<file path="config.mk">
export PLATFORM = ihp-sg13g2
export DESIGN_NAME = cordic_vector
export DESIGN_NICKNAME = d
export VERILOG_FILES = /design/src/rtl/cordic_vector.sv
export SDC_FILE = /design/constraint.sdc
export NUM_CORES = 2
export LEC_CHECK = 0
export BUFFER_PORTS_ARGS = -buffer_cell sg13g2_buf_4
export CORE_MARGIN = 22
export CORE_UTILIZATION = 60
export CTS_CLUSTER_DIAMETER = 150
export DETAILED_ROUTE_END_ITERATION = 12
export GPL_TIMING_DRIVEN = 0
export PLACE_DENSITY = 0.85
export SLEW_MARGIN = 20
export SYNTH_ARGS = -nofsm -noshare
export SYNTH_HDL_FRONTEND = slang
export SYNTH_SLANG_ARGS = --single-unit
</file>
<file path="constraint.sdc">
create_clock -name clk -period 5.8 [get_ports clk]
set_input_delay 1.45 -clock clk [delete_from_list [all_inputs] [get_ports clk]]
set_output_delay 1.45 -clock clk [all_outputs]
set_load 0.01 [all_outputs]
</file>
<file path="src/rtl/cordic_vector.sv">
// Iterative vectoring-mode CORDIC: converts a Q8.24 rectangular sample to
// magnitude and phase over 24 micro-rotations, one per clock.
module cordic_vector (
    input  logic               clk,
    input  logic               reset_n,
    input  logic               in_valid,
    output logic               in_ready,
    input  logic signed [31:0] x_re,
    input  logic signed [31:0] x_im,
    output logic               out_valid,
    input  logic               out_ready,
    output logic signed [31:0] mag_out,
    output logic signed [31:0] phase_out
);

    localparam logic signed [31:0] HALF_PI   = 32'sh01921FB5;
    localparam logic signed [63:0] K_GAIN    = 64'sd10188015;
    localparam logic        [4:0]  LAST_ITER = 5'd24;

    typedef enum logic [1:0] {IDLE, ITER, HOLD} state_t;

    state_t             state;
    state_t             state_next;
    logic        [4:0]  iter;
    logic signed [31:0] x;
    logic signed [31:0] y;
    logic signed [31:0] z;
    logic               zero_flag;
    logic signed [31:0] x_shift;
    logic signed [31:0] y_shift;
    logic signed [31:0] angle;
    logic signed [31:0] mag_scaled;

    // atan(2^-i) in Q8.24, rounded to nearest
    function automatic logic signed [31:0] atan_lut(input logic [4:0] idx);
        case (idx)
            5'd0:    atan_lut = 32'sd13176795;
            5'd1:    atan_lut = 32'sd7778716;
            5'd2:    atan_lut = 32'sd4110060;
            5'd3:    atan_lut = 32'sd2086331;
            5'd4:    atan_lut = 32'sd1047214;
            5'd5:    atan_lut = 32'sd524117;
            5'd6:    atan_lut = 32'sd262123;
            5'd7:    atan_lut = 32'sd131069;
            5'd8:    atan_lut = 32'sd65536;
            5'd9:    atan_lut = 32'sd32768;
            5'd10:   atan_lut = 32'sd16384;
            5'd11:   atan_lut = 32'sd8192;
            5'd12:   atan_lut = 32'sd4096;
            5'd13:   atan_lut = 32'sd2048;
            5'd14:   atan_lut = 32'sd1024;
            5'd15:   atan_lut = 32'sd512;
            5'd16:   atan_lut = 32'sd256;
            5'd17:   atan_lut = 32'sd128;
            5'd18:   atan_lut = 32'sd64;
            5'd19:   atan_lut = 32'sd32;
            5'd20:   atan_lut = 32'sd16;
            5'd21:   atan_lut = 32'sd8;
            5'd22:   atan_lut = 32'sd4;
            5'd23:   atan_lut = 32'sd2;
            default: atan_lut = 32'sd0;
        endcase
    endfunction

    assign x_shift    = x >>> iter;
    assign y_shift    = y >>> iter;
    assign angle      = atan_lut(iter);
    // bits [55:24] of the 64-bit gain product
    assign mag_scaled = 32'((64'(x) * K_GAIN) >>> 24);

    always_ff @(posedge clk or negedge reset_n) begin
        if (!reset_n) begin
            state <= IDLE;
        end else begin
            state <= state_next;
        end
    end

    always_comb begin
        state_next = state;
        in_ready   = 1'b0;
        case (state)
            IDLE: begin
                in_ready = 1'b1;
                if (in_valid) begin
                    state_next = ITER;
                end
            end
            ITER: begin
                if (iter == LAST_ITER) begin
                    state_next = HOLD;
                end
            end
            HOLD: begin
                if (out_ready) begin
                    state_next = IDLE;
                end
            end
            default: state_next = IDLE;
        endcase
    end

    // Pre-rotation into the right half-plane keeps CORDIC within its convergence range
    always_ff @(posedge clk or negedge reset_n) begin
        if (!reset_n) begin
            iter      <= '0;
            x         <= '0;
            y         <= '0;
            z         <= '0;
            zero_flag <= 1'b0;
            out_valid <= 1'b0;
            mag_out   <= '0;
            phase_out <= '0;
        end else begin
            case (state)
                IDLE: begin
                    if (in_valid) begin
                        iter      <= '0;
                        zero_flag <= (x_re == 32'sd0) && (x_im == 32'sd0);
                        if (!x_re[31]) begin
                            x <= x_re;
                            y <= x_im;
                            z <= '0;
                        end else if (!x_im[31]) begin
                            x <= x_im;
                            y <= -x_re;
                            z <= HALF_PI;
                        end else begin
                            x <= -x_im;
                            y <= x_re;
                            z <= -HALF_PI;
                        end
                    end
                end
                ITER: begin
                    if (iter == LAST_ITER) begin
                        mag_out   <= zero_flag ? 32'sd0 : mag_scaled;
                        phase_out <= zero_flag ? 32'sd0 : z;
                        out_valid <= 1'b1;
                    end else begin
                        if (!y[31]) begin
                            x <= x + y_shift;
                            y <= y - x_shift;
                            z <= z + angle;
                        end else begin
                            x <= x - y_shift;
                            y <= y + x_shift;
                            z <= z - angle;
                        end
                        iter <= iter + 5'd1;
                    end
                end
                HOLD: begin
                    if (out_ready) begin
                        out_valid <= 1'b0;
                    end
                end
                default: ;
            endcase
        end
    end

endmodule

</file>
# Word-level counts from Yosys, hierarchy flattened
# Memory sizes are Yosys's and may differ from the RTL's.
# Cells that the tools add are included.
[totals]
ff_bits = 169
in_bits = 68
mem_count = 1
romBits = 768
wordCells = 71
out_inout_bits = 66
[classes]
shifts = 2
reduce_logical = 11
muxes = 31
mul = 1
n_eq_ne = 7
add_sub_neg = 9
[memory_table]
columns = ["name", "depth", "width", "rd", "rd_clocked_by_memory_dff", "wr", "line", "text"]
rows = [
  ["(name not given)", 32, 24, 1, 0, 0, "36", "case (idx)"],
]
[ops]
columns = ["cell", "n"]
rows = [
  ["32-bit 2-to-1 mux", 17],
  ["32-bit case mux with 2 select lines", 3],
  ["32-bit adder", 3],
  ["32-bit subtractor", 3],
  ["32-bit zero test", 2],
  ["32-bit negator", 2],
  ["32-bit by 5-bit >>> shifter with 32-bit output", 2],
  ["32-bit by 25-bit multiplier with 56-bit output, second input constant", 1],
  ["5-bit 2-to-1 mux", 2],
  ["5-bit case mux with 2 select lines", 1],
  ["3-bit AND reduction", 3],
  ["2-bit != test, second input constant", 4],
  ["2-bit 2-to-1 mux", 3],
  ["2-bit case mux with 3 select lines", 1],
  ["5-bit by 1-bit adder with 5-bit output, second input constant", 1],
  ["5-bit equality test, second input constant", 1],
  ["2-bit AND reduction", 2],
  ["2-bit nonzero test", 2],
  ["1-bit 2-to-1 mux", 3],
  ["2-bit by 1-bit equality test with 1-bit output, second input constant", 1],
  ["2-bit equality test, second input constant", 1],
  ["2-bit zero test", 1],
  ["1-bit case mux with 2 select lines", 1],
  ["1-bit logical AND", 1],
]

# Depth between registers and ports, before layout
[logic_depth]
word_depth = 5
mapped_depth = 40

# Worst setup path before layout
# OpenSTA, ideal clock, no wires.
[synth_timing]
path_type = "input port to flip-flop"
startpoint = "input x_im[1]"
endpoint = "register x[30]"
required_ps = 5675
setup_slack_ps = 1384
path_stages = 28
arrival_ps = 4291
setup_ps = 125
cell_sequence = "buf_1 or3_1 buf_1 or4_1 buf_1 nor3_1 nand2b_1 or3_1 buf_1 or3_1 buf_1 nor3_1 nand2b_1 nor3_1 nand2b_1 or3_1 buf_1 nor3_1 nand2b_1 nor3_1 nand2b_1 nor3_1 nand2b_1 nand2_1 xor2_1 a21oi_1 a22oi_1 nand3_1"
[synth_via]
elab_chain_cells = 5
[synth_rtl]
columns = ["element", "line", "text"]
rows = [
  ["start, declared", "9", "input logic signed [31:0] x_im,"],
  ["32-bit negator", "129", "x <= -x_im;"],
  ["32-bit 2-to-1 mux", "124", "end else if (!x_im[31]) begin"],
  ["32-bit 2-to-1 mux", "120", "if (!x_re[31]) begin"],
  ["32-bit 2-to-1 mux", "117", "if (in_valid) begin"],
  ["32-bit case mux with 2 select lines", "115", "case (state)"],
  ["end signal, assigned", "121", "x <= x_re;"],
  ["end signal, assigned", "125", "x <= x_im;"],
  ["end signal, assigned", "129", ""],
  ["end, declared", "25", "logic signed [31:0] x;"],
]
# No other way between the ends. The select of a mux whose other input is x is not followed.
# A chain may end at the register's enable or synchronous reset.

# Final worst setup path
[layout_timing]
startpoint = "register iter[4]"
endpoint = "register z[31]"
[layout_via]
elab_chain_cells = 5
elab_cells_between_ends = 9
classes_between = "add/sub (2); eq/ne (2); mux (3); reduce/logical (1); memory (1)"
[layout_rtl]
columns = ["element", "line", "text"]
rows = [
  ["start, declared", "24", "logic [4:0] iter;"],
  ["start signal, assigned", "150", "iter <= iter + 5'd1;"],
  ["memory read 32 x 24 bit", "-", ""],
  ["32-bit adder / 32-bit subtractor (equally long branches)", "144, 148", ""],
  ["32-bit 2-to-1 mux", "141", "if (!y[31]) begin"],
  ["32-bit 2-to-1 mux", "136", "if (iter == LAST_ITER) begin"],
  ["32-bit case mux with 2 select lines", "115", ""],
  ["end signal, assigned", "131", "z <= -HALF_PI;"],
  ["end signal, assigned", "144", "z <= z + angle;"],
  ["end signal, assigned", "148", "z <= z - angle;"],
  ["end, declared", "27", "logic signed [31:0] z;"],
]
# Parallel ways exist; a longest one is shown, timed or not. The select of a mux whose other input is x is not followed.

==> qor.json <==
{
  "endpoint_kind": "flop",
  "startpoint_of_the_worst_setup_timing_path": "iter[4]",
  "relSlewSlack": 0.799,
  "cp-start-kind": "flop",
  "critical-path-top-cell-by-count": "sg13g2_buf_2",
  "post_drt_wl_per_cell_um": 34.0,
  "timing_limited_maximum_frequency_ghz": 0.174,
  "synth-simple-area-share": 0.260,
  "nNetsFinal": 7711,
  "cts_tree": "built",
  "worstHoldPathType": "flop to flop",
  "die_area_um2": 168000,
  "synth_top_flop_cell": "sg13g2_dfrbpq_1",
  "average_cell_area_after_synthesis_um2": 11.4,
  "die-width_um": 410,
  "antenna_cells": 0,
  "vias": 55877,
  "final_min_period_over_clock_period": 0.989,
  "worst_pin_slew_ns": 0.505,
  "clock_path_buffers": 3,
  "grt_start_max_net_pins": 17,
  "synthMuxAreaShare": 0.0663,
  "drv_fanout": 1,
  "final-setup-viol-count": 0,
  "fillers": 7073,
  "routed_via_density": 7.30,
  "cts.root.buffer_cell": "sg13g2_buf_16",
  "dr.pass1.iters": 5,
  "period_needed_ns": 5.74,
  "port_buffers": 106,
  "grt_remaining_overflow": 0,
  "number_of_global_route_vias_before_repair": 50214,
  "core_region_area_um2": 133000,
  "antenna_violations_before_repair": 0,
  "postSynthNetCount": 7077,
  "worst_clock_skew_ns": 0.0375,
  "cts.reportedPaths.clkPinSlew_ns": 0.03,
  "h-tree-depth": 5,
  "final_antenna_violating_net_count": 0,
  "synthXorXnorAreaFrac": 0.198,
  "worst-path-max-fanout": 8,
  "drt_iter0_markers": 6181,
  "fp.dieH_um": 410,
  "netlist_instances": 7009,
  "start_util": 0.605,
  "cp.arrival_ns": 5.93,
  "beginning_of_the_worst_hold_path": "phase_out[28]",
  "wire_length_of_the_first_global_routing_pass_mm": 375,
  "final_layout_size_suffix_gt1_frac": 0.0872,
  "ys_seq_elements": 169,
  "run_status": "complete, but fails checks",
  "synth_compound_area_frac": 0.246,
  "cp_data_required_time_ns": 6.00,
  "synth.distinct_cells": 41,
  "cpMaxStageDelayCell": "sg13g2_o21ai_1",
  "post_synthesis_sequential_area_ratio": 0.103,
  "post-dp-hpwl_mm": 218,
  "yosys_warnings": 1,
  "violations": "fanout limit",
  "slew_viol_final": 0,
  "synthToLayoutAreaGrowth_pct": 9.38,
  "hold_viol_final": 0,
  "metal3_length_mm": 103,
  "drt-metal2-wl_mm": 99.2,
  "r2r-start": "iter[4]",
  "row_count": 96,
  "worst_path_largest_cell_delay_ns": 0.23,
  "synth_comb_area_leader": "simple AND/OR/NAND/NOR gates",
  "cts_made_buffers": 49,
  "route.metal4.wl_mm": 50.1,
  "max_cap_viol_count": 0,
  "insertion_delay_ns": 0.33,
  "num_tap_cells": 0,
  "total_global_route_track_usage": 0.195,
  "timing.setup.critical_path_class": "flop to flop",
  "gp_congestion": 0.685,
  "clock_sink_count": 169,
  "remaining_drc_errors": 0,
  "num_io_pins": 134,
  "routed_wirelength_mm": 260,
  "tns_ns": 0,
  "synthesis.area_um2": 80200
}
==> cell usage in the layout, fill, tap and decap left out, types with 35 or more instances in the layout <==
cell,count
sg13g2_buf_8,76
sg13g2_mux4_1,67
sg13g2_or3_1,43
sg13g2_a22oi_1,181
sg13g2_nand3_1,239
sg13g2_and3_1,35
sg13g2_inv_1,227
sg13g2_a221oi_1,112
sg13g2_mux2_1,148
sg13g2_xnor2_1,820
sg13g2_and2_1,147
sg13g2_buf_2,242
sg13g2_buf_4,219
sg13g2_nand2b_1,159
sg13g2_o21ai_1,820
sg13g2_nand4_1,37
sg13g2_nand2_1,649
sg13g2_buf_16,59
sg13g2_nor2b_1,134
sg13g2_or2_1,84
sg13g2_dfrbpq_1,169
sg13g2_nor3_1,188
sg13g2_a21oi_1,604
sg13g2_xor2_1,274
sg13g2_nor2_1,654
sg13g2_a21o_1,237
sg13g2_buf_1,894
==> per-layer routing <==
layer	share of wire	GRT usage	vias up
Metal1	-	-	25080
Metal2	0.38	0.426	24930
Metal3	0.40	0.285	5208
Metal4	0.19	0.0753	659
Metal5	0.030	0.0128	-
==> final timing paths <==
| check | endpoint | slack [ns] | depth (start not counted) |
|---|---|---|---|
| worst max-delay path | z[31] | 0.06 | 38 |
| worst min-delay path | phase_out[28] | 0.29 | 2 |
| worst max register to register | z[31] | 0.06 | 38 |
| worst min register to register | phase_out[28] | 0.29 | 2 |
| max in group asynchronous | y[30] | 3.08 | 6 |
| min in group asynchronous | mag_out[3] | 1.63 | 2 |
==> Yosys cell counts, types with 37 or more instances <==
library cell / instances / share of area
sg13g2_mux4_1: 67 / 0.032
sg13g2_buf_4: 106 / 0.019
sg13g2_inv_1: 218 / 0.015
sg13g2_nor2_1: 654 / 0.059
sg13g2_nor3_1: 192 / 0.022
sg13g2_nand3_1: 239 / 0.027
sg13g2_nand4_1: 37 / 0.0050
sg13g2_buf_2: 186 / 0.021
sg13g2_a21oi_1: 607 / 0.069
sg13g2_xnor2_1: 820 / 0.15
sg13g2_buf_8: 73 / 0.021
sg13g2_buf_1: 483 / 0.044
sg13g2_a21o_1: 237 / 0.038
sg13g2_nand2_1: 650 / 0.059
sg13g2_xor2_1: 274 / 0.050
sg13g2_nor2b_1: 134 / 0.015
sg13g2_or3_1: 43 / 0.0068
sg13g2_and2_1: 147 / 0.017
sg13g2_a22oi_1: 181 / 0.024
sg13g2_o21ai_1: 820 / 0.093
sg13g2_or2_1: 84 / 0.0095
sg13g2_dfrbpq_1: 169 / 0.10
sg13g2_mux2_1: 149 / 0.034
sg13g2_nand2b_1: 159 / 0.018
sg13g2_a221oi_1: 112 / 0.020
==> flip-flops by register name, summed over array words and instances, names as in the netlist <==
| name | flops |
|---|---|
| mag_out | 32 |
| out_valid | 1 |
| x | 32 |
| state | 2 |
| zero_flag | 1 |
| iter | 5 |
| z | 32 |
| y | 32 |
| phase_out | 32 |
==> cells by family (layout without fill, tap and decap cells) <==
family	after synthesis	count (layout)
flops	169	169
simple gates	2472	2472
xor+xnor	1094	1094
buf+inv	1086	1727
mux	219	219
compound gates	1969	1969
==> through the flow <==
| stage | instance area, um2 | utilization | setup WS, ns | hold slack, ns | cells |
|---|---|---|---|---|---|
| after floorplan | 80200 | - | 1.38 | 0.273 | 7009 |
| after global placement | 81700 | 0.617 | 0.808 | 0.277 | 7115 |
| after detailed placement | 85000 | 0.641 | -0.841 | 0.279 | 7559 |
| after CTS | 87300 | 0.659 | 0.000454 | 0.285 | 7619 |
| after global routing | 87700 | 0.662 | -0.0532 | 0.302 | 7650 |
| final | 87700 | 0.662 | 0.0631 | 0.286 | 7650 |
==> worst max-delay path, delay by kind of cell, from the launching register on <==
kind | cells | cell delay, ns
compound gates | 9 | 1.09
simple gates | 9 | 1.16
flops | 1 | 0.19
buf+inv | 19 | 3.02
xor+xnor | 1 | 0.12
==> final cells by class <==
class,instances,area (um2),share of cell area
clock buffer,49,2220,0.0253
clock inverter,9,49.0,0.000558
inverter,228,1270,0.0144
sequential,169,8280,0.0944
multi-input combinational,5754,61800,0.704
timing repair buffer,583,5200,0.0593
buffer,858,8910,0.102
==> what timing repair did <==
item / CTS / global route
gates cloned: 0 / 0
pin swaps: 1 / 16
setup buffers: 2 / 31
hold buffers: 0 / 0
endpoints found under the hold margin: 0 / 0
endpoints found under the setup margin: 34 / 44
resized for setup: 25 / 46
Power is left out: the tool's default activity adds up to more than one toggle a clock period on the data nets, which glitch-free logic cannot reach.
